This design was run with a modified .lib file in place of the original IHP SG13G2 PDK's. Gate delays, capacitances and power were changed (see the excerpt below), so these are not the results of the original IHP SG13G2. The PDK's .lef, .gds and wire RC files are unchanged.

### src/rtl/mips_pkg.sv
// Shared definitions for the MIPS core memory path.
// Holds the 4-bit load/store opcode encodings, which are shared with the
// decoder and the data memory. Also holds the LSU FSM state type and small
// opcode classification helpers.
package mips_pkg;

    localparam logic [3:0] LSOP_SW = 4'd0;
    localparam logic [3:0] LSOP_SH = 4'd1;
    localparam logic [3:0] LSOP_SB = 4'd2;
    localparam logic [3:0] LSOP_LW = 4'd3;
    localparam logic [3:0] LSOP_LH = 4'd4;
    localparam logic [3:0] LSOP_LB = 4'd5;

    typedef enum logic [1:0] {
        ST_IDLE = 2'd0,
        ST_REQ  = 2'd1,
        ST_DONE = 2'd2,
        ST_ERR  = 2'd3
    } lsu_state_t;

    // Codes 6..15 are not memory operations.
    function automatic logic lsop_is_mem(input logic [3:0] op);
        return (op <= LSOP_LB);
    endfunction

    function automatic logic lsop_is_load(input logic [3:0] op);
        return (op == LSOP_LW) || (op == LSOP_LH) || (op == LSOP_LB);
    endfunction

    function automatic logic lsop_is_store(input logic [3:0] op);
        return (op == LSOP_SW) || (op == LSOP_SH) || (op == LSOP_SB);
    endfunction

endpackage

### src/rtl/lsu_ctrl_if.sv
// Data memory request/acknowledge bus between the LSU and the data memory.
//   mem_req   : request valid, held until mem_ack
//   mem_we    : 1 = write
//   mem_addr  : word-aligned byte address
//   mem_be    : byte enables, bit i covers bits 8i+7:8i
//   mem_wdata : lane-steered store data
//   mem_ack   : memory completes the request this cycle
//   mem_rdata : read word, valid with mem_ack
interface lsu_ctrl_if;
    logic        mem_req;
    logic        mem_we;
    logic [31:0] mem_addr;
    logic [3:0]  mem_be;
    logic [31:0] mem_wdata;
    logic        mem_ack;
    logic [31:0] mem_rdata;

    modport master (
        output mem_req, mem_we, mem_addr, mem_be, mem_wdata,
        input  mem_ack, mem_rdata
    );

    modport slave (
        input  mem_req, mem_we, mem_addr, mem_be, mem_wdata,
        output mem_ack, mem_rdata
    );
endinterface

### src/rtl/lsu_align.sv
// Combinational lane logic for the LSU.
//   lsop       : load/store opcode
//   addr_lo    : byte offset within the word
//   wdata      : right-justified store data
//   mem_rdata  : raw read word from memory
//   be         : byte enables for the access
//   wdata_lane : store data replicated onto the addressed lanes
//   misalign   : access not naturally aligned
//   rdata_ext  : extracted and sign-extended load result
module lsu_align
    import mips_pkg::*;
(
    input  logic [3:0]  lsop,
    input  logic [1:0]  addr_lo,
    input  logic [31:0] wdata,
    input  logic [31:0] mem_rdata,
    output logic [3:0]  be,
    output logic [31:0] wdata_lane,
    output logic        misalign,
    output logic [31:0] rdata_ext
);

    logic [7:0]  lane_byte [4];
    logic [7:0]  byte_sel;
    logic [15:0] half_sel;

    for (genvar gi = 0; gi < 4; gi++) begin : g_lane
        assign lane_byte[gi] = mem_rdata[8*gi +: 8];
    end

    assign byte_sel = lane_byte[addr_lo];
    assign half_sel = addr_lo[1] ? mem_rdata[31:16] : mem_rdata[15:0];

    always_comb begin
        be         = 4'b0000;
        wdata_lane = 32'h0;
        misalign   = 1'b0;
        rdata_ext  = 32'h0;
        case (lsop)
            LSOP_SW: begin
                be         = 4'b1111;
                wdata_lane = wdata;
                misalign   = (addr_lo != 2'b00);
            end
            LSOP_SH: begin
                be         = addr_lo[1] ? 4'b1100 : 4'b0011;
                wdata_lane = {wdata[15:0], wdata[15:0]};
                misalign   = addr_lo[0];
            end
            LSOP_SB: begin
                be         = 4'b0001 << addr_lo;
                wdata_lane = {4{wdata[7:0]}};
            end
            LSOP_LW: begin
                be         = 4'b1111;
                rdata_ext  = mem_rdata;
                misalign   = (addr_lo != 2'b00);
            end
            LSOP_LH: begin
                be         = 4'b1111;
                rdata_ext  = {{16{half_sel[15]}}, half_sel};
                misalign   = addr_lo[0];
            end
            LSOP_LB: begin
                be         = 4'b1111;
                rdata_ext  = {{24{byte_sel[7]}}, byte_sel};
            end
            default: begin
                be = 4'b0000;
            end
        endcase
    end

endmodule

### src/rtl/lsu_ctrl.sv
// MEM-stage load/store initiator.
// Accepts one decoded load/store, runs a req/ack transaction on the data
// memory bus, and stalls the pipeline until it completes. Detects misaligned
// accesses and bus timeouts.
//   clk, reset      : clock, synchronous active-high reset
//   op_valid, lsop  : MEM stage memory op and its opcode
//   addr, wdata, pc : byte address, store data, instruction PC
//   stall           : freeze IF..MEM this cycle
//   rdata/_valid    : extended load result, one-cycle valid pulse
//   misalign        : alignment fault pulse
//   bus_err         : timeout fault pulse
//   err_pc          : PC of the last faulting instruction
//   mem             : data memory bus (master side)
module lsu_ctrl
    import mips_pkg::*;
#(
    parameter int TIMEOUT = 255
) (
    input  logic        clk,
    input  logic        reset,
    input  logic        op_valid,
    input  logic [3:0]  lsop,
    input  logic [31:0] addr,
    input  logic [31:0] wdata,
    input  logic [31:0] pc,
    output logic        stall,
    output logic [31:0] rdata,
    output logic        rdata_valid,
    output logic        misalign,
    output logic        bus_err,
    output logic [31:0] err_pc,
    lsu_ctrl_if.master  mem
);

    localparam logic [9:0] TO_LAST = 10'(TIMEOUT - 1);

    lsu_state_t  state_reg, state_next;
    logic [3:0]  lsop_reg;
    logic [31:0] addr_reg;
    logic [31:0] wdata_reg;
    logic [31:0] pc_reg;
    logic [9:0]  cnt_reg;
    logic [31:0] rdata_reg;
    logic [31:0] err_pc_reg;
    logic        cause_bus_reg;

    logic accept;
    logic fault_misalign;
    logic timeout_hit;
    logic in_req;

    // The alignment check looks at the live MEM-stage op while idle; in every
    // other state the lane logic works on the latched op.
    logic [3:0]  al_lsop;
    logic [1:0]  al_addr_lo;
    logic [3:0]  al_be;
    logic [31:0] al_wdata;
    logic        al_misalign;
    logic [31:0] al_rdata_ext;

    assign al_lsop    = (state_reg == ST_IDLE) ? lsop       : lsop_reg;
    assign al_addr_lo = (state_reg == ST_IDLE) ? addr[1:0]  : addr_reg[1:0];

    lsu_align u_align (
        .lsop       (al_lsop),
        .addr_lo    (al_addr_lo),
        .wdata      (wdata_reg),
        .mem_rdata  (mem.mem_rdata),
        .be         (al_be),
        .wdata_lane (al_wdata),
        .misalign   (al_misalign),
        .rdata_ext  (al_rdata_ext)
    );

    always_comb begin
        state_next     = state_reg;
        stall          = 1'b0;
        accept         = 1'b0;
        fault_misalign = 1'b0;
        timeout_hit    = 1'b0;
        case (state_reg)
            ST_IDLE: begin
                if (op_valid && lsop_is_mem(lsop)) begin
                    stall = 1'b1;
                    if (al_misalign) begin
                        state_next     = ST_ERR;
                        fault_misalign = 1'b1;
                    end else begin
                        state_next = ST_REQ;
                        accept     = 1'b1;
                    end
                end
            end
            ST_REQ: begin
                stall = 1'b1;
                // An ack in the final counted cycle still completes normally.
                if (mem.mem_ack) begin
                    state_next = ST_DONE;
                end else if (cnt_reg == TO_LAST) begin
                    state_next  = ST_ERR;
                    timeout_hit = 1'b1;
                end
            end
            ST_DONE: state_next = ST_IDLE;
            ST_ERR:  state_next = ST_IDLE;
            default: state_next = ST_IDLE;
        endcase
    end

    always_ff @(posedge clk) begin
        if (reset) begin
            state_reg     <= ST_IDLE;
            lsop_reg      <= 4'd0;
            addr_reg      <= 32'h0;
            wdata_reg     <= 32'h0;
            pc_reg        <= 32'h0;
            cnt_reg       <= 10'd0;
            rdata_reg     <= 32'h0;
            err_pc_reg    <= 32'h0;
            cause_bus_reg <= 1'b0;
        end else begin
            state_reg <= state_next;
            if (accept) begin
                lsop_reg  <= lsop;
                addr_reg  <= addr;
                wdata_reg <= wdata;
                pc_reg    <= pc;
                cnt_reg   <= 10'd0;
            end else if (state_reg == ST_REQ && !mem.mem_ack) begin
                cnt_reg <= cnt_reg + 10'd1;
            end
            if (state_reg == ST_REQ && mem.mem_ack && lsop_is_load(lsop_reg)) begin
                rdata_reg <= al_rdata_ext;
            end
            if (fault_misalign) begin
                err_pc_reg    <= pc;
                cause_bus_reg <= 1'b0;
            end else if (timeout_hit) begin
                err_pc_reg    <= pc_reg;
                cause_bus_reg <= 1'b1;
            end
        end
    end

    // Bus outputs are forced to zero outside REQ so nothing stale leaks out.
    assign in_req        = (state_reg == ST_REQ);
    assign mem.mem_req   = in_req;
    assign mem.mem_we    = in_req && lsop_is_store(lsop_reg);
    assign mem.mem_addr  = in_req ? {addr_reg[31:2], 2'b00} : 32'h0;
    assign mem.mem_be    = in_req ? al_be : 4'b0000;
    assign mem.mem_wdata = in_req ? al_wdata : 32'h0;

    assign rdata       = rdata_reg;
    assign rdata_valid = (state_reg == ST_DONE) && lsop_is_load(lsop_reg);
    assign misalign    = (state_reg == ST_ERR) && !cause_bus_reg;
    assign bus_err     = (state_reg == ST_ERR) && cause_bus_reg;
    assign err_pc      = err_pc_reg;

endmodule

### src/flat_wrapper.sv
// flat-port wrapper written by rule: the top's interface ports become plain ports
module lsu_ctrl_flat import mips_pkg::*;
#(
    parameter int TIMEOUT = 255
)
  (clk, reset, op_valid, lsop, addr, wdata, pc, stall, rdata, rdata_valid, misalign, bus_err, err_pc, mem_mem_req, mem_mem_we, mem_mem_addr, mem_mem_be, mem_mem_wdata, mem_mem_ack, mem_mem_rdata);
  lsu_ctrl_if mem_i ();
  input  logic clk;
  input  logic reset;
  input  logic op_valid;
  input  logic [3:0] lsop;
  input  logic [31:0] addr;
  input  logic [31:0] wdata;
  input  logic [31:0] pc;
  output logic stall;
  output logic [31:0] rdata;
  output logic rdata_valid;
  output logic misalign;
  output logic bus_err;
  output logic [31:0] err_pc;
  output wire logic [$bits(mem_i.mem_req)-1:0] mem_mem_req;
  output wire logic [$bits(mem_i.mem_we)-1:0] mem_mem_we;
  output wire logic [$bits(mem_i.mem_addr)-1:0] mem_mem_addr;
  output wire logic [$bits(mem_i.mem_be)-1:0] mem_mem_be;
  output wire logic [$bits(mem_i.mem_wdata)-1:0] mem_mem_wdata;
  input wire logic [$bits(mem_i.mem_ack)-1:0] mem_mem_ack;
  input wire logic [$bits(mem_i.mem_rdata)-1:0] mem_mem_rdata;
  assign mem_mem_req = mem_i.mem_req;
  assign mem_mem_we = mem_i.mem_we;
  assign mem_mem_addr = mem_i.mem_addr;
  assign mem_mem_be = mem_i.mem_be;
  assign mem_mem_wdata = mem_i.mem_wdata;
  assign mem_i.mem_ack = mem_mem_ack;
  assign mem_i.mem_rdata = mem_mem_rdata;
  lsu_ctrl #(.TIMEOUT(TIMEOUT)) u_core (.clk(clk), .reset(reset), .op_valid(op_valid), .lsop(lsop), .addr(addr), .wdata(wdata), .pc(pc), .stall(stall), .rdata(rdata), .rdata_valid(rdata_valid), .misalign(misalign), .bus_err(bus_err), .err_pc(err_pc), .mem(mem_i));
endmodule
### config.mk
export PLATFORM = ihp-sg13g2
export DESIGN_NAME = lsu_ctrl_flat
export DESIGN_NICKNAME = d
export VERILOG_FILES = /design/src/rtl/mips_pkg.sv /design/src/rtl/lsu_ctrl_if.sv /design/src/rtl/lsu_align.sv /design/src/rtl/lsu_ctrl.sv /design/src/flat_wrapper.sv
export SDC_FILE = /design/constraint.sdc
export NUM_CORES = 1
export LEC_CHECK = 0
export ABC_AREA = 1
export BUFFER_PORTS_ARGS = -buffer_cell sg13g2_buf_1
export CAP_MARGIN = 20
export CORE_UTILIZATION = 30
export CTS_BUF_LIST = sg13g2_buf_8
export DETAILED_ROUTE_END_ITERATION = 7
export LIB_FILES = /design/modified/sg13g2_stdcell_typ_1p20V_25C.lib
export SETUP_SLACK_MARGIN = 0.4
export SYNTH_ARGS = -nofsm -noshare
export SYNTH_HDL_FRONTEND = slang
export SYNTH_SLANG_ARGS = --single-unit
### constraint.sdc
create_clock -name clk -period 1.1 [get_ports clk]
set_input_delay 0.11 -clock clk [delete_from_list [all_inputs] [get_ports clk]]
set_output_delay 0.11 -clock clk [all_outputs]
set_load 0.1 [all_outputs]
### ihp-sg13g2_excerpts/config.mk
# Excerpt of ihp-sg13g2/config.mk
# A value set with ?= is a default, which the design's own settings replace.
export DONT_USE_CELLS += \
sg13g2_lgcp_1 \
sg13g2_sighold \
sg13g2_slgcp_1 \
sg13g2_dfrbp_2
export IO_PLACER_V ?= Metal2
export IO_PLACER_H ?= Metal3
export CORE_MARGIN ?= 17.5
export PLACE_DENSITY ?= 0.65
export MIN_ROUTING_LAYER    ?= Metal2
export MAX_ROUTING_LAYER    ?= Metal5
### ihp-sg13g2_excerpts/tech.lef
# Excerpt of ihp-sg13g2/lef/sg13g2_tech.lef
LAYER Metal2
  TYPE ROUTING ;
  DIRECTION VERTICAL ;
  PITCH 0.48 ;
  WIDTH 0.20 ;
END Metal2
LAYER Metal3
  TYPE ROUTING ;
  DIRECTION HORIZONTAL ;
  PITCH 0.42 ;
  WIDTH 0.20 ;
END Metal3
LAYER Metal4
  TYPE ROUTING ;
  DIRECTION VERTICAL ;
  PITCH 0.48 ;
  WIDTH 0.20 ;
END Metal4
LAYER Metal5
  TYPE ROUTING ;
  DIRECTION HORIZONTAL ;
  PITCH 0.42 ;
  WIDTH 0.20 ;
END Metal5
# Excerpt of ihp-sg13g2/lef/sg13g2_stdcell.lef
SITE CoreSite
  CLASS CORE ;
  SIZE 0.48 BY 3.78 ;
END CoreSite
### ihp-sg13g2_excerpts/setRC.tcl
# Excerpt of ihp-sg13g2/setRC.tcl
# Resistance in kohm and capacitance in pF, per um of wire. Final timing uses extracted values instead.
set_layer_rc -layer Metal2 -resistance 2.53519E-03 -capacitance 1.69121E-04
set_layer_rc -layer Metal3 -resistance 1.54329E-03 -capacitance 1.82832E-04
set_layer_rc -layer Metal4 -resistance 6.31424E-04 -capacitance 1.66454E-04
set_layer_rc -layer Metal5 -resistance 6.84051E-04 -capacitance 8.57431E-05
set_wire_rc -signal -resistance 2.07259E-03 -capacitance 1.73072E-04
set_wire_rc -clock -resistance 2.48603E-03 -capacitance 1.44812E-04
### ihp-sg13g2_excerpts/modified/cells.lib
/* modified .lib: these are not the original PDK's values */
/* An excerpt, not the whole library; the values are the modified ones that the flow read. Cells:
   for some kinds of gate, the type with the most total area after synthesis of run 1. It also
   covers part of the worst setup path after synthesis of run 1. Delay tables are given for some
   arcs of that path, cut to the rows and columns near its slews and loads. Of an arc's conditions,
   only those that set its delay on the path are kept. The other tables are samples, cut to their
   first index points. Everything else is left out. */
/* /design/modified/sg13g2_stdcell_typ_1p20V_25C.lib (modified) */
library (sg13g2_stdcell_typ_1p20V_25C) {
  delay_model : table_lookup;
  capacitive_load_unit (1,pf);
  leakage_power_unit : "1pW";
  time_unit : "1ns";
  voltage_unit : "1V";
  input_threshold_pct_fall : 50;
  input_threshold_pct_rise : 50;
  nom_voltage : 1.2;
  output_threshold_pct_fall : 50;
  output_threshold_pct_rise : 50;
  slew_lower_threshold_pct_fall : 20;
  slew_lower_threshold_pct_rise : 20;
  slew_upper_threshold_pct_fall : 80;
  slew_upper_threshold_pct_rise : 80;
  power_lut_template (POWER_7x7ds1) {
    variable_1 : input_transition_time;
    variable_2 : total_output_net_capacitance;
  }
  lu_table_template (TIMING_DELAY_7x7ds1) {
    variable_1 : input_net_transition;
    variable_2 : total_output_net_capacitance;
  }
  power_lut_template (passive_POWER_7x1ds1) {
    variable_1 : input_transition_time;
  }
  cell (sg13g2_a21oi_1) {
    area : 9.072;
    cell_leakage_power : 122.49;
    pin (Y) {
      direction : "output";
      function : "!((A1*A2)+B1)";
      timing () {
        related_pin : "B1";
        timing_sense : negative_unate;
        timing_type : combinational;
        when : "(A1 * !A2)";
        cell_fall (TIMING_DELAY_7x7ds1) {
          index_1 ("0.0186, 0.0966");
          index_2 ("0.001, 0.0234");
          values ( \
            "0.0215933, 0.0721225", \
            "0.042727, 0.116907" \
          );
        }
      }
      internal_power () {
        related_pin : "B1";
        rise_power (POWER_7x7ds1) {
          index_1 ("0.0186, 0.0966, 0.174");
          index_2 ("0.001, 0.0234");
          values ( \
            "0.00374813, 0.00449596", \
            "0.00364878, 0.00408002", \
            "0.00390616, 0.00395208" \
          );
        }
      }
    }
    pin (A1) {
      direction : "input";
      capacitance : 0.00280295;
    }
    pin (A2) {
      direction : "input";
      capacitance : 0.00283603;
    }
    pin (B1) {
      direction : "input";
      capacitance : 0.00267681;
    }
  }
  cell (sg13g2_and3_1) {
    area : 12.7008;
    cell_leakage_power : 303.59;
    pin (X) {
      direction : "output";
      function : "(A*B*C)";
      timing () {
        related_pin : "A";
        timing_sense : positive_unate;
        timing_type : combinational;
        cell_rise (TIMING_DELAY_7x7ds1) {
          index_1 ("0.0186, 0.0966, 0.174");
          index_2 ("0.001, 0.0234");
          values ( \
            "0.0791124, 0.145647", \
            "0.107096, 0.17408", \
            "0.127467, 0.195802" \
          );
        }
      }
    }
    pin (A) {
      direction : "input";
      capacitance : 0.00235822;
    }
    pin (B) {
      direction : "input";
      capacitance : 0.0023384;
    }
    pin (C) {
      direction : "input";
      capacitance : 0.00234591;
    }
  }
  cell (sg13g2_buf_8) {
    area : 23.5872;
    cell_leakage_power : 817.374;
    pin (X) {
      direction : "output";
      function : "A";
      timing () {
        related_pin : "A";
        timing_sense : positive_unate;
        timing_type : combinational;
        cell_fall (TIMING_DELAY_7x7ds1) {
          index_1 ("0.0186, 0.0966");
          index_2 ("0.001, 0.1872");
          values ( \
            "0.0422373, 0.0861513", \
            "0.0671327, 0.111857" \
          );
        }
      }
    }
    pin (A) {
      direction : "input";
      capacitance : 0.00788052;
    }
  }
  cell (sg13g2_dfrbpq_1) {
    area : 48.9888;
    cell_leakage_power : 949.56;
    pin (Q) {
      direction : "output";
      function : "IQ";
      timing () {
        related_pin : "CLK";
        timing_sense : non_unate;
        timing_type : rising_edge;
        cell_fall (TIMING_DELAY_7x7ds1) {
          index_1 ("0.0186, 0.0966, 0.174");
          index_2 ("0.001, 0.0234");
          values ( \
            "0.100285, 0.135927", \
            "0.124731, 0.160454", \
            "0.141165, 0.17687" \
          );
        }
      }
    }
    pin (CLK) {
      direction : "input";
      capacitance : 0.00299125;
      internal_power () {
        rise_power (passive_POWER_7x1ds1) {
          index_1 ("0.0186, 0.0966, 0.174");
          values ( \
            "0.0151341, 0.0146049, 0.0146411" \
          );
        }
      }
    }
    pin (D) {
      direction : "input";
      capacitance : 0.00153319;
    }
    pin (RESET_B) {
      direction : "input";
      capacitance : 0.00549359;
    }
    ff (IQ,IQN) {
      clear : "RESET_B'";
      clocked_on : "CLK";
      next_state : "D";
    }
  }
  cell (sg13g2_inv_1) {
    area : 5.4432;
    cell_leakage_power : 76.8639;
    pin (Y) {
      direction : "output";
      function : "!(A)";
    }
    pin (A) {
      direction : "input";
      capacitance : 0.00272408;
    }
  }
  cell (sg13g2_inv_4) {
    area : 10.8864;
    pin (Y) {
      direction : "output";
      function : "!(A)";
      timing () {
        related_pin : "A";
        timing_sense : negative_unate;
        timing_type : combinational;
        cell_fall (TIMING_DELAY_7x7ds1) {
          index_1 ("0.0966, 0.174");
          index_2 ("0.001, 0.0936, 0.156");
          values ( \
            "0.0236654, 0.087081, 0.115119", \
            "0.0295511, 0.112204, 0.145312" \
          );
        }
      }
    }
    pin (A) {
      direction : "input";
      capacitance : 0.01066;
    }
  }
  cell (sg13g2_mux2_1) {
    area : 18.144;
    cell_leakage_power : 288.217;
    pin (X) {
      direction : "output";
      function : "(!S*A0)+(S*A1)";
      timing () {
        related_pin : "A0";
        timing_sense : positive_unate;
        timing_type : combinational;
        cell_rise (TIMING_DELAY_7x7ds1) {
          index_1 ("0.0186, 0.0966");
          index_2 ("0.001, 0.0234, 0.039");
          values ( \
            "0.0707639, 0.134018, 0.173778", \
            "0.102573, 0.166126, 0.205972" \
          );
        }
      }
    }
    pin (A0) {
      direction : "input";
      capacitance : 0.00278055;
    }
    pin (A1) {
      direction : "input";
      capacitance : 0.00288461;
    }
    pin (S) {
      direction : "input";
      capacitance : 0.00505031;
    }
  }
  cell (sg13g2_nand2_1) {
    area : 7.2576;
    cell_leakage_power : 94.2449;
    pin (Y) {
      direction : "output";
      function : "!(A*B)";
      timing () {
        related_pin : "B";
        timing_sense : negative_unate;
        timing_type : combinational;
        cell_fall (TIMING_DELAY_7x7ds1) {
          index_1 ("0.0186, 0.0966");
          index_2 ("0.001, 0.0234");
          values ( \
            "0.0361127, 0.13202", \
            "0.0614852, 0.170012" \
          );
        }
      }
    }
    pin (A) {
      direction : "input";
      capacitance : 0.00277049;
    }
    pin (B) {
      direction : "input";
      capacitance : 0.002859;
    }
  }
  cell (sg13g2_nor2_1) {
    area : 7.2576;
    pin (Y) {
      direction : "output";
      function : "!(A+B)";
      timing () {
        related_pin : "A";
        timing_sense : negative_unate;
        timing_type : combinational;
        cell_rise (TIMING_DELAY_7x7ds1) {
          index_1 ("0.0186, 0.0966");
          index_2 ("0.001, 0.0234");
          values ( \
            "0.0318804, 0.131417", \
            "0.0498641, 0.15507" \
          );
        }
      }
    }
    pin (A) {
      direction : "input";
      capacitance : 0.00407451;
    }
    pin (B) {
      direction : "input";
      capacitance : 0.00391154;
    }
  }
  cell (sg13g2_nor2b_1) {
    area : 9.072;
    cell_leakage_power : 204.505;
    pin (Y) {
      direction : "output";
      function : "!(A+!B_N)";
    }
    pin (A) {
      direction : "input";
      capacitance : 0.00391746;
    }
    pin (B_N) {
      direction : "input";
      capacitance : 0.00303635;
    }
  }
  cell (sg13g2_o21ai_1) {
    area : 9.072;
    cell_leakage_power : 153.234;
    pin (Y) {
      direction : "output";
      function : "!((A1+A2)*B1)";
      timing () {
        related_pin : "A2";
        timing_sense : negative_unate;
        timing_type : combinational;
        cell_rise (TIMING_DELAY_7x7ds1) {
          index_1 ("0.0186, 0.0966, 0.174");
          index_2 ("0.001, 0.0234, 0.039");
          values ( \
            "0.0385993, 0.1428, 0.213666", \
            "0.0580123, 0.166315, 0.237413", \
            "0.0716377, 0.189285, 0.260672" \
          );
        }
      }
      internal_power () {
        related_pin : "B1";
        rise_power (POWER_7x7ds1) {
          index_1 ("0.0186, 0.0966, 0.174");
          index_2 ("0.001, 0.0234");
          values ( \
            "0.00220946, 0.00287948", \
            "0.00200937, 0.00257155", \
            "0.00220282, 0.00238282" \
          );
        }
      }
    }
    pin (A1) {
      direction : "input";
      capacitance : 0.00370871;
    }
    pin (A2) {
      direction : "input";
      capacitance : 0.00367466;
    }
    pin (B1) {
      direction : "input";
      capacitance : 0.00353059;
    }
  }
  cell (sg13g2_tiehi) {
    area : 7.2576;
    cell_leakage_power : 73.7439;
    pin (L_HI) {
      direction : "output";
      function : "1";
    }
  }
  cell (sg13g2_xnor2_1) {
    area : 14.5152;
    cell_leakage_power : 327.209;
    pin (Y) {
      direction : "output";
      function : "!(A^B)";
      timing () {
        related_pin : "A";
        timing_sense : non_unate;
        timing_type : combinational;
        cell_rise (TIMING_DELAY_7x7ds1) {
          index_1 ("0.0186, 0.0966, 0.174");
          index_2 ("0.001, 0.0234, 0.039");
          values ( \
            "0.0440608, 0.150996, 0.223841", \
            "0.0663696, 0.177052, 0.250192", \
            "0.0802282, 0.199557, 0.273329" \
          );
        }
      }
    }
    pin (A) {
      direction : "input";
      capacitance : 0.00511583;
    }
    pin (B) {
      direction : "input";
      capacitance : 0.00463036;
    }
  }
}
The following results are with the modified .lib, not the original.
# After elaboration in Yosys (flattened, before gate mapping)

Index checks and enable logic that the tools add are counted.

Register bits after elaboration: 177
Input port bits: 136
Word-level logic and storage cells: 88
Output and inout bits: 138

$add $sub $neg: 1
Equal/unequal tests: 16
$lt $le $gt $ge: 2
Multiplexer cells: 32
Shift-type cells: 1
Reduce and logical (&&, ||, !) cells: 26
Bitwise operators: 1

Operators with widths:

| kind                    | number |
|---|---|
| $pmux W32 S3            | 2 |
| $mux W32                | 4 |
| $bmux W8 S2             | 1 |
| $eq A4 B2 Y1 const B    | 4 |
| $eq A4 B3 Y1 const B    | 4 |
| $mux W16                | 1 |
| $mux W8                 | 2 |
| $mux W4                 | 3 |
| $pmux W4 S3             | 1 |
| $add A10 B1 Y10 const B | 1 |
| $eq A10 B8 Y1 const B   | 1 |
| $mux W1                 | 10 |
| $mux W2                 | 5 |
| $reduce_or A2 Y1        | 5 |
| $eq A4 B1 Y1 const B    | 2 |
| $logic_and A1 B1 Y1     | 8 |
| $logic_not A4 Y1        | 2 |
| $pmux W2 S3             | 1 |
| $eq A2 B2 Y1 const B    | 2 |
| $le A4 B3 Y1 const B    | 1 |
| $logic_or A1 B1 Y1      | 4 |
| $pmux W1 S2             | 2 |
| $reduce_bool A2 Y1      | 2 |
| $reduce_or A4 Y1        | 1 |
| other kinds (9)         | 10 |

# Logic depth before layout (Yosys ltp)

Gate-level depths: netlist of run 1.

Depth after elaboration: 9
Mapped depth: 16
Mapped depth without buffers: 13

# Modules after synthesis

From an unflattened synthesis of run 1, not the netlist that was laid out.

Cell total of the unflattened synthesis: 1242
Area, all modules: 18125.9 µm²

By module, submodules not included:

| module    | cells each | times used | area each (µm²) | seq. area each (µm²) |
|---|---|---|---|---|
| lsu_ctrl  | 975        | 1          | 15979.4         | 8671.0 |
| lsu_align | 267        | 1          | 2146.4          | 0.0 |

# Worst setup path after synthesis of run 1

OpenSTA, ideal clock, no wires.

Kind: reg2out
Start point: register u_core.state_reg[1]
End point: output port mem_mem_be[2]
Arrival time: 1429 ps
Path buffers: 3
Setup slack: -439 ps
Data required time: 990 ps
Stages on the path, launching flop included: 13
Cell sequence: dfrbpq_1 -> buf_8 -> nor2_2 -> inv_4 -> o21ai_1 -> buf_1 -> nand2_1 -> nor2_1 -> buf_2 -> inv_2 -> nand3b_1 -> a21oi_1 -> a21oi_1

Longest elaborated chain between the ends: 6
Elaborated cells on any way between the ends: 15
Those cells by class: 6 x eq/ne; 1 x shift; 5 x mux; 3 x reduce/logical

RTL lines:

| what                                 | line                           | source |
|---|---|---|
| from (decl)                          | lsu_ctrl.sv:37                 | `lsu_state_t state_reg, state_next;` |
| from (signal assigned)               | lsu_ctrl.sv:122                | `state_reg <= state_next;` |
| $logic_not A2 Y1                     | lsu_ctrl.sv:61, lsu_ctrl.sv:62 |  |
| $mux W4                              | lsu_ctrl.sv:61                 | `assign al_lsop = (state_reg == ST_IDLE) ? lsop : lsop_reg;` |
| $eq A4 B3 Y1 (tied with other cells) | lsu_align.sv:39                | `case (lsop)` |
| $reduce_or A4 Y1 (no source line)    | n/a                            |  |
| $pmux W4 S3                          | lsu_align.sv:39                |  |
| $mux W4 (*)                          | lsu_ctrl.sv:150                | `assign mem.mem_be = in_req ? al_be : 4'b0000;` |
| to (decl)                            | flat_wrapper.sv:24             | `output wire logic [$bits(mem_i.mem_be)-1:0] mem_mem_be;` |

Every way passes the cells marked *; elsewhere a longest branch is shown, timed or not.

# Final worst setup path of run 1

Start point: register u_core.state_reg[0]
End point: output port mem_mem_be[0]

Same word-level chain as after synthesis.

# The excerpt's cells in the synthesized netlist of run 1

Cells by type:

| cell type        | number | area (µm²) |
|---|---|---|
| dfrbpq_1         | 177    | 8671.0 |
| o21ai_1          | 175    | 1587.6 |
| a21oi_1          | 128    | 1161.2 |
| nor2b_1          | 115    | 1043.3 |
| inv_1            | 136    | 740.3 |
| nor2_1           | 88     | 638.7 |
| nand2_1          | 86     | 624.2 |
| buf_8            | 18     | 424.6 |
| mux2_1           | 7      | 127.0 |
| and3_1           | 6      | 76.2 |
| xnor2_1          | 2      | 29.0 |
| inv_4            | 1      | 10.9 |
| tiehi            | 1      | 7.3 |
| other types (21) | 201    | 2115.3 |
| total            | 1141   | 17256.5 |

# Worst setup path after synthesis of run 1, arc by arc

OpenSTA, ideal clock, no wires.

Kind: reg2out
Clock arrival at the launching flip-flop: 0.0000 ns

Arcs:

| cell type | timing arc | transitions  | slew at the input (ns) | fanout | load (pF) | arc delay (ns) |
|---|---|---|---|---|---|---|
| dfrbpq_1  | CLK -> Q   | rise -> fall | 0.0000                 | 1      | 0.0078    | 0.1052 |
| buf_8     | A -> X     | fall -> fall | 0.0220                 | 6      | 0.0262    | 0.0493 |
| nor2_2    | A -> Y     | fall -> rise | 0.0171                 | 9      | 0.0390    | 0.1146 |
| inv_4     | A -> Y     | rise -> fall | 0.1335                 | 5      | 0.0215    | 0.0426 |
| o21ai_1   | A2 -> Y    | fall -> rise | 0.0304                 | 1      | 0.0021    | 0.0467 |
| buf_1     | A -> X     | rise -> rise | 0.0394                 | 5      | 0.0216    | 0.0799 |
| nand2_1   | B -> Y     | rise -> fall | 0.0649                 | 2      | 0.0068    | 0.0781 |
| nor2_1    | A -> Y     | fall -> rise | 0.0566                 | 2      | 0.0063    | 0.0650 |
| buf_2     | A -> X     | rise -> rise | 0.0586                 | 10     | 0.0324    | 0.0829 |
| inv_2     | A -> Y     | rise -> fall | 0.0515                 | 9      | 0.0333    | 0.0528 |
| nand3b_1  | B -> Y     | fall -> rise | 0.0449                 | 2      | 0.0052    | 0.0533 |
| a21oi_1   | B1 -> Y    | rise -> fall | 0.0453                 | 2      | 0.0057    | 0.0410 |
| a21oi_1   | A1 -> Y    | fall -> rise | 0.0580                 | 1      | 0.1000    | 0.6181 |

Arrival time: 1.4295 ns
Data required time: 0.9900 ns
Setup slack: -0.4395 ns

The following results are with the modified .lib, not the original.
==> results.json, run 1 <==
{
  "setup_viol": 205,
  "yosysMostFrequentCell": "dfrbpq_1",
  "combPwrFrac": 0.150,
  "tns_ns": -28.62,
  "grt_overflow": 0,
  "worstPathRequired_ns": 0.99,
  "yosys.area.top_type_share": 0.502,
  "ant_nets": 0,
  "cp.arrival_ns": 1.21,
  "status": "complete, but fails checks",
  "synthFlopType": "dfrbpq_1",
  "skew_ns": 0.00476,
  "power_density_nw_per_um2": 869,
  "crit_slowest_cell": "a21o_1",
  "grt.total_usage": 0.0796,
  "io_pins": 274,
  "die_width_um": 275,
  "wirelength_um": 47400,
  "htreeDepth": 5,
  "metal3_length_um": 20400,
  "cp_slowest_stage_delay_ns": 0.16,
  "cts.sinks": 177,
  "syn2layout_area_growth_pct": 58.8,
  "netlist_area_um2": 17300,
  "fin_util": 0.481,
  "vias_per_cell": 5.19,
  "num_rows": 63,
  "clk_latency_ns": 0.19,
  "relSlewSlack": 0.872,
  "p_leak_nw": 2680,
  "multiInputGateArea_um2": 7780,
  "setup_ws_ns": -0.222,
  "post_synth_num_cell_types": 34,
  "firstDrtPassIters": 5,
  "cts_tree": "done",
  "final-max-slew-violation-count": 0,
  "yosysTopAreaCell": "dfrbpq_1",
  "drt-wirelength-per-cell_um": 25.6,
  "synthCells": 1141,
  "yosys_register_bits": 177,
  "synthTopCellsByArea": "dfrbpq_1 50%, o21ai_1 9.2%, a21oi_1 6.7%, nor2b_1 6.0%, inv_1 4.3%",
  "coreArea_um2": 57000,
  "p_sw_frac": 0.153,
  "clock_power_share": 0.316,
  "cp-start-kind": "register",
  "drtIter0Drc": 472,
  "pre_cts_slack_ns": -0.0739,
  "finalCritPeriodShare": 1.20,
  "hold_viol_final": 0,
  "grt_pass1_vias": 9934,
  "nNetsFinal": 1979,
  "path_max_fanout": 3,
  "maxCapViolations": 0,
  "die_h_um": 275,
  "worst_slew_pin_slew_ns": 0.320,
  "n_tap_cell": 0,
  "end_kind": "primary output",
  "wl_metal2_um": 25700,
  "path_class": "register to primary output",
  "grt_max_degree": 17,
  "start_util": 0.303,
  "yosys-top-cells-count": "177 x dfrbpq_1, 175 x o21ai_1, 136 x inv_1",
  "drv_fanout": 1,
  "rsz0062_at_grt": "yes",
  "routed.top_layer": "Metal5",
  "power_switching_w": 0.00364,
  "wl_metal4_um": 1410,
  "n_antenna_cell": 0,
  "seq_area_um2": 8670,
  "path_cells": "nor2_2 -> buf_2 -> nor2_2 -> o21ai_1 -> buf_2 -> nor2_2 -> buf_2 -> inv_4 -> nand3b_1 -> a21o_1 -> a21oi_2 -> nor2_2 -> buf_8",
  "yosysWarningCount": 1,
  "die_area_um2": 75500,
  "syn_area_per_cell_um2": 15.1,
  "cts-root-buf": "buf_8",
  "clock_path_buffers": 3,
  "gp_congestion": 0.573,
  "ys_seq_area_frac": 0.502,
  "hp-class": "primary input to register",
  "antenna_found_initial": 0,
  "nFillCells": 3338,
  "clock.fmax_mhz": 757,
  "hpwl_um": 36300,
  "layout-drive-gt1-share": 0.304,
  "p_int_w": 0.0202,
  "violations": "fanout limit, setup timing",
  "io_buffers": 271,
  "cts_buffers": 49,
  "period_minus_slack_ns": 1.32,
  "p_total_w": 0.0238,
  "cp_common_cell": "nor2_2",
  "vias": 9639,
  "clkTransAtPathRegs_ns": 0.02,
  "grt_pass1_wl_um": 69800,
  "seqPwrFrac": 0.534,
  "drc": 0,
  "vdd_ir_drop_max_uv": 37600
}
[layer usage]
metal / GRT usage / vias up
Metal5: 0 / -
Metal3: 0.125 / 194
Metal4: 0.00204 / 4
Metal1: - / 5103
Metal2: 0.199 / 4338
[area by class of cell]
class                      count  share of cell area
clock buffer                  49              0.0422
clock inverter                15             0.00298
inverter                     142              0.0319
multi-input combinational    737               0.284
sequential                   177               0.316
tie                          179              0.0474
timing repair buffer         557               0.275
[worst max-delay path, delay by kind of cell (launching register included)]
kind / cells / cell delay, ns
AOI/OAI and AO/OA: 3 / 0.34
buffers and inverters: 5 / 0.29
and+or+nand+nor: 5 / 0.27
DFF: 1 / 0.12
[logic make-up (layout without fill, tap and decap cells)]
family / count (synthesis) / in the layout / synth area share
compound gates: 346 / 346 / 0.194
xor+xnor: 2 / 2 / 0.00168
buf+inv: 225 / 763 / 0.103
flops: 177 / 177 / 0.502
mux: 7 / 7 / 0.00736
other cells: 2 / 179 / 0.000841
simple gates: 382 / 382 / 0.191
[timing repair]
item                                    in CTS  in global routing
endpoints found under the setup margin     250                284
gates cloned                                 0                  0
hold buffers                                 0                  0
gates resized for setup                    257                 84
setup buffers                               53                 21
pin swaps                                   43                 49
endpoints found under the hold margin        0                  0
[final timing paths]
kind / start / to / slack [ns] / cells after the start
worst max-delay path: u_core.state_reg[0] / mem_mem_be[0] / -0.22 / 13
worst max register to register: u_core.state_reg[0] / u_core.pc_reg[9] / -0.21 / 20
worst min-delay path: addr[3] / u_core.addr_reg[3] / 0.04 / 3
worst min register to register: u_core.wdata_reg[3] / u_core.wdata_reg[3] / 0.21 / 2
[per-stage QoR]
| stage | hold slack [ns] | std cells | area, µm² |
|---|---|---|---|
| 6_report | 0.0409 | 1856 | 27400 |
| 2_1_floorplan | 0.148 | 1318 | 19300 |
| 3_5_place_dp | 0.204 | 1718 | 23000 |
| 4_1_cts | 0.0136 | 1835 | 26600 |
| 5_1_grt | 0.00841 | 1856 | 27400 |
| 3_3_place_gp | 0.197 | 1717 | 23000 |
[cell usage in the layout, fill, tap and decap left out, types with 33 or more instances in the layout]
cell and instances:
buf_1 328, buf_8 179, tiehi 177, o21ai_1 175
dfrbpq_1 175, inv_1 143, a21oi_2 102, nor2b_2 67
a21oi_1 59, nand2_1 57, buf_2 54, nor2b_1 49
nor2_2 48, nor2_1 46, nand3_1 33
[power by group through the flow]
stage / logic, W / registers (W) / clock network (W)
6_report: 0.00358 / 0.0127 / 0.00753
5_1_grt: 0.00376 / 0.0127 / 0.00797
4_1_cts: 0.00323 / 0.0127 / 0.00767
3_5_place_dp: 0.00249 / 0.0128 / 0
3_3_place_gp: 0.00246 / 0.0128 / 0
2_1_floorplan: 0.00167 / 0.0129 / 0
No activity file was read; power rests on OpenSTA's default activity.
==> inputs of run 2 (changes only) <==
--- a/config.mk
+++ b/config.mk
@@ -5,14 +5,14 @@
 export SDC_FILE = /design/constraint.sdc
 export NUM_CORES = 1
 export LEC_CHECK = 0
-export ABC_AREA = 1
-export BUFFER_PORTS_ARGS = -buffer_cell sg13g2_buf_1
 export CAP_MARGIN = 20
 export CORE_UTILIZATION = 30
 export CTS_BUF_LIST = sg13g2_buf_8
 export DETAILED_ROUTE_END_ITERATION = 7
+export DONT_BUFFER_PORTS = 1
 export LIB_FILES = /design/modified/sg13g2_stdcell_typ_1p20V_25C.lib
 export SETUP_SLACK_MARGIN = 0.4
+export SLEW_MARGIN = 40
 export SYNTH_ARGS = -nofsm -noshare
 export SYNTH_HDL_FRONTEND = slang
 export SYNTH_SLANG_ARGS = --single-unit
The following results are with the modified .lib, not the original.
==> results.json, run 2 <==
{
  "status": "complete, but fails checks",
  "violations": "fanout limit, setup timing",
  "drv_fanout": 1,
  "clkTransAtPathRegs_ns": 0.02,
  "clk_latency_ns": 0.19,
  "rsz0062_at_grt": "yes",
  "num_rows": 64,
  "worstPathRequired_ns": 1.19,
  "ff2ff_path_depth": 13,
  "power_density_nw_per_um2": 868,
  "drc": 0,
  "yosysMostFrequentCell": "nor2b_1",
  "path_max_fanout": 7,
  "die_width_um": 280,
  "path_class": "register to register",
  "yosys_register_bits": 177,
  "p_leak_nw": 2980,
  "nNetsFinal": 1653,
  "ant_nets": 0,
  "clock.fmax_mhz": 812,
  "io_buffers": 0,
  "vias": 8506,
  "p_total_w": 0.0225,
  "cts.sinks": 177,
  "hp-class": "primary input to register",
  "gp_congestion": 0.564,
  "end_kind": "register",
  "hold_slack_ns": 0.0346,
  "wl_metal4_um": 1210,
  "finalCritPeriodShare": 1.12,
  "vdd_ir_drop_max_uv": 8800,
  "hold_depth": 2,
  "maxCapViolations": 0,
  "period_minus_slack_ns": 1.23,
  "tns_ns": -17.52,
  "synthTopCellsByArea": "dfrbpq_1 48%, mux2_1 15%, nor2b_1 10%, a221oi_1 3.3%, a21oi_1 3.0%",
  "reg2reg_slack_ns": -0.13,
  "hold_viol_final": 0,
  "yosysTopAreaCell": "dfrbpq_1",
  "final-max-slew-violation-count": 0,
  "cp-start-kind": "register",
  "yosys-top-cells-count": "203 x nor2b_1, 177 x dfrbpq_1, 153 x mux2_1",
  "coreArea_um2": 59200,
  "syn2layout_area_growth_pct": 43.7,
  "grt_overflow": 0,
  "cts_buffers": 49,
  "synthFlopType": "dfrbpq_1",
  "yosys.area.top_type_share": 0.480,
  "syn_area_per_cell_um2": 17.5,
  "wl_metal2_um": 24300,
  "die_area_um2": 78700,
  "wirelength_um": 44600,
  "synthCells": 1035,
  "post_synth_num_cell_types": 35,
  "layout-drive-gt1-share": 0.259,
  "io_pins": 274,
  "hpwl_um": 33400,
  "firstDrtPassIters": 5,
  "setup_viol": 206,
  "min_from": "mem_mem_rdata[16]",
  "metal3_length_um": 19100,
  "relSlewSlack": 0.883,
  "vias_per_cell": 5.56,
  "layout_common_cells": "198 x nor2b_1, 177 x tiehi, 175 x dfrbpq_1",
  "cp.arrival_ns": 1.32,
  "drtIter0Drc": 513,
  "grt_pass1_wl_um": 65600,
  "n_antenna_cell": 0,
  "grt_pass1_vias": 8903,
  "start_util": 0.305,
  "grt_max_degree": 277,
  "regToRegStartpoint": "u_core.state_reg[0]",
  "drt-wirelength-per-cell_um": 29.1,
  "clock_path_buffers": 3,
  "cts_tree": "done",
  "worst_slew_pin_slew_ns": 0.294,
  "mostFrequentLayoutCell": "nor2b_1",
  "yosysWarningCount": 1,
  "htreeDepth": 5,
  "grt.total_usage": 0.0730,
  "netlist_area_um2": 18100,
  "skew_ns": 0.00447,
  "hold_path_end": "u_core.rdata[0]",
  "n_tap_cell": 0,
  "die_h_um": 280,
  "setup_ws_ns": -0.132,
  "antenna_found_initial": 0,
  "ys_seq_area_frac": 0.480,
  "cts-root-buf": "buf_8",
  "r2r_end": "u_core.rdata[13]"
}
## run 2: changes by cell type in the layout (fill, tap and decap cells not counted), moves of 25 or more
cell,change
nor2b_2,-60
a221oi_1,+40
nand3_1,-25
inv_1,-88
buf_2,+30
a21oi_2,-95
nand2_2,-28
mux2_1,+143
and2_2,+40
nor3_1,+43
nor2b_1,+149
o21ai_1,-167
buf_1,-229
nand2_1,-40
## run 2: worst max path at each step
stage / depth (start not counted) / endpoint / start
3_3_place_gp: 9 / u_core.err_pc[4] / u_core.state_reg[0]
5_1_grt: 13 / u_core.rdata[13] / u_core.state_reg[1]
2_1_floorplan: 9 / mem_mem_be[1] / u_core.state_reg[0]
3_5_place_dp: 9 / u_core.err_pc[7] / u_core.state_reg[0]
6_report: 13 / u_core.rdata[13] / u_core.state_reg[0]
4_1_cts: 9 / mem_mem_wdata[23] / u_core.state_reg[1]
## run 2: metal layers
metal | part of all wire | track usage | up-vias
Metal4 | 0.027 | 0.000383 | 2
Metal5 | 0.00020 | 0 | -
Metal3 | 0.43 | 0.115 | 203
Metal1 | - | - | 4449
Metal2 | 0.54 | 0.182 | 3852
## run 2: cell families (layout without fill, tap and decap cells)
kind of cell	after synthesis	count (layout)	synth area share
flops	177	177	0.480
xor+xnor	11	11	0.00883
buf+inv	140	458	0.0666
compound gates	142	142	0.0871
simple gates	408	408	0.200
other cells	2	179	0.000803
mux	155	155	0.157
## run 2: final cells by class
cell class / instances / area, µm²
clock buffer: 49 / 1160
clock inverter: 15 / 81.6
fill: 3487 / 33200
inverter: 49 / 312
multi-input combinational: 716 / 8440
sequential: 177 / 8670
tie: 179 / 1300
timing repair buffer: 345 / 6010
## run 2: critical path, cell delays in order (launching register included)
cell and delay, ns:
dfrbpq_2 0.12, nor2_2 0.08, buf_1 0.06, buf_2 0.04, mux2_2 0.16, buf_2 0.06
buf_8 0.05, buf_8 0.04, buf_8 0.04, mux4_1 0.12, nand2b_1 0.10, nor2b_2 0.08
buf_8 0.05, a221oi_1 0.12
## run 2: report_power, final
group / total, W / switching, W / internal, W
registers: 0.0124 / 0.0000888 / 0.0124
clock network: 0.00748 / 0.00203 / 0.00545
logic: 0.00261 / 0.000850 / 0.00176
total: 0.0225 / 0.00297 / 0.0196
## run 2: stage by stage
step | area [µm²] | worst slack [ns] | utilization | instances
finish | 26000 | -0.132 | 0.439 | 1530
detailed placement | 22200 | -0.0364 | 0.376 | 1391
global route | 26000 | -0.210 | 0.439 | 1530
global placement | 22200 | -0.0204 | 0.376 | 1391
floorplan | 20000 | -0.101 | - | 1212
CTS | 25300 | -0.0992 | 0.428 | 1511
## run 2: what timing repair did
action                                  CTS  global route
hold buffers                              4             0
cloned                                    0             0
setup buffers                            52            19
gates resized for setup                 153            82
pin swaps                                53            33
hold endpoints to repair                  4             0
endpoints found under the setup margin  254           281
==> inputs of run 3 (changes only) <==
--- a/config.mk
+++ b/config.mk
@@ -6,11 +6,13 @@
 export NUM_CORES = 1
 export LEC_CHECK = 0
 export CAP_MARGIN = 20
-export CORE_UTILIZATION = 30
+export CORE_UTILIZATION = 58
 export CTS_BUF_LIST = sg13g2_buf_8
 export DETAILED_ROUTE_END_ITERATION = 7
 export DONT_BUFFER_PORTS = 1
 export LIB_FILES = /design/modified/sg13g2_stdcell_typ_1p20V_25C.lib
+export MAX_ROUTING_LAYER = Metal4
+export PLACE_DENSITY = 0.8
 export SETUP_SLACK_MARGIN = 0.4
 export SLEW_MARGIN = 40
 export SYNTH_ARGS = -nofsm -noshare
The following results are with the modified .lib, not the original.
==> results.json, run 3 (synthesized netlist as in run 2, its figures left out) <==
{
  "status": "complete, but fails checks",
  "violations": "fanout limit, setup timing",
  "n_antenna_cell": 0,
  "grt_pass1_vias": 9104,
  "mostFrequentLayoutCell": "nor2b_1",
  "ant_nets": 0,
  "hp-class": "primary input to register",
  "die_h_um": 212,
  "hold_slack_ns": 0.00486,
  "nNetsFinal": 1657,
  "min_from": "reset",
  "drt-wirelength-per-cell_um": 31.7,
  "grt.total_usage": 0.182,
  "pre_cts_slack_ns": -0.0413,
  "setup_viol": 241,
  "ff2ff_path_depth": 11,
  "seq_area_um2": 8680,
  "io_buffers": 0,
  "grt_overflow": 0,
  "drtIter0Drc": 594,
  "layout-drive-gt1-share": 0.237,
  "rsz0062_at_grt": "yes",
  "reg2reg_slack_ns": -0.26,
  "gp_congestion": 0.734,
  "grt_max_degree": 277,
  "cp.arrival_ns": 1.42,
  "grt_pass1_wl_um": 68300,
  "drc": 0,
  "path_max_fanout": 3,
  "die_area_um2": 44800,
  "final-max-slew-violation-count": 0,
  "syn2layout_area_growth_pct": 45.6,
  "path_class": "register to register",
  "tns_ns": -37.21,
  "cts_tree": "done",
  "io_pins": 274,
  "maxCapViolations": 0,
  "clock.fmax_mhz": 737,
  "firstDrtPassIters": 4,
  "power_density_nw_per_um2": 866,
  "cts-root-buf": "buf_8",
  "finalCritPeriodShare": 1.23,
  "p_leak_nw": 773,
  "n_tap_cell": 0,
  "clkTransAtPathRegs_ns": 0.02,
  "start_util": 0.590,
  "hpwl_um": 30900,
  "htreeDepth": 5,
  "cts.sinks": 177,
  "cp-start-kind": "register",
  "cts_hold_buf": 0,
  "worstPathRequired_ns": 1.17,
  "hold_depth": 1,
  "regToRegStartpoint": "u_core.state_reg[1]",
  "antenna_found_initial": 0,
  "worst_slew_pin_slew_ns": 0.299,
  "nFillCells": 918,
  "drv_fanout": 1,
  "vias_per_cell": 6.06,
  "multiInputGateArea_um2": 8500,
  "hold_viol_final": 0,
  "relSlewSlack": 0.881,
  "setup_ws_ns": -0.257,
  "wirelength_um": 48600,
  "layout_common_cells": "198 x nor2b_1, 177 x tiehi, 173 x dfrbpq_1",
  "clk_latency_ns": 0.19,
  "r2r_end": "u_core.rdata[14]",
  "period_minus_slack_ns": 1.36,
  "clock_path_buffers": 3,
  "vdd_ir_drop_max_uv": 12900,
  "hold_path_end": "u_core.cnt_reg[4]",
  "vias": 9292,
  "coreArea_um2": 30600,
  "cts_buffers": 49,
  "skew_ns": 0.00593,
  "p_total_w": 0.0228,
  "num_rows": 46,
  "die_width_um": 212,
  "end_kind": "register"
}
==> run 3: changes by cell type in the layout (fill, tap and decap cells not counted), moves of 2 or more <==
cell,change
buf_4,-6
buf_1,+49
buf_8,-7
dfrbpq_2,+2
buf_2,-42
dfrbpq_1,-2
dlygate4sd3_1,-4
nor3_1,-9
nor3_2,+9
buf_16,+14
==> run 3: critical path, stage by stage (launching register included) <==
cell	delay, ns
dfrbpq_2	0.13
buf_2	0.06
buf_8	0.05
o21ai_1	0.12
o21ai_1	0.09
buf_8	0.07
buf_8	0.04
mux4_1	0.20
nand2b_1	0.12
nor2b_2	0.09
buf_8	0.05
a221oi_1	0.22
==> run 3: routing by layer <==
layer   share of wire  up-vias  routed length (µm)  GRT usage
Metal1              -     4470                   -          -
Metal2           0.53     4332               25900      0.351
Metal3           0.39      490               19000      0.187
Metal4          0.075        0                3660    0.00682
Metal5              0        -                   0          -
==> run 3: how the worst max path moves through the flow <==
stage                   startpoint                end  cells after the start
3_3_place_gp   u_core.state_reg[0]   u_core.rdata[16]                      8
6_report       u_core.state_reg[1]   u_core.rdata[14]                     11
3_5_place_dp   u_core.state_reg[0]   u_core.rdata[30]                      8
5_1_grt        u_core.state_reg[1]   u_core.rdata[14]                     11
4_1_cts        u_core.state_reg[1]  mem_mem_wdata[19]                      9
2_1_floorplan  u_core.state_reg[0]      mem_mem_be[1]                      9
==> run 3: report_power, final <==
group	internal, W	total, W	switching (W)
Combinational	0.00195	0.00288	0.000932
Sequential	0.0124	0.0125	0.0000974
Clock	0.00545	0.00745	0.00201
==> run 3: repair_timing <==
| item | in CTS | in global routing |
|---|---|---|
| setup endpoints to repair | 249 | 254 |
| resized for setup | 195 | 56 |
| pin swaps | 65 | 36 |
| cloned | 0 | 0 |
| setup buffers | 53 | 38 |
==> run 3: final cells by class <==
type,instances,share of cell area
inverters,49,0.0119
clock inverters,15,0.00310
multi-input cells,716,0.323
tie cells,179,0.0493
repair buffers,349,0.239
clock buffers,49,0.0439
flip-flops and latches,177,0.330
==> run 3: through the flow <==
stage / utilization / instances / cell area (µm²)
4_1_cts: 0.836 / 1496 / 25600
3_3_place_gp: 0.719 / 1379 / 22000
2_1_floorplan: - / 1212 / 20000
3_5_place_dp: 0.719 / 1379 / 22000
6_report: 0.860 / 1534 / 26300
5_1_grt: 0.860 / 1534 / 26300
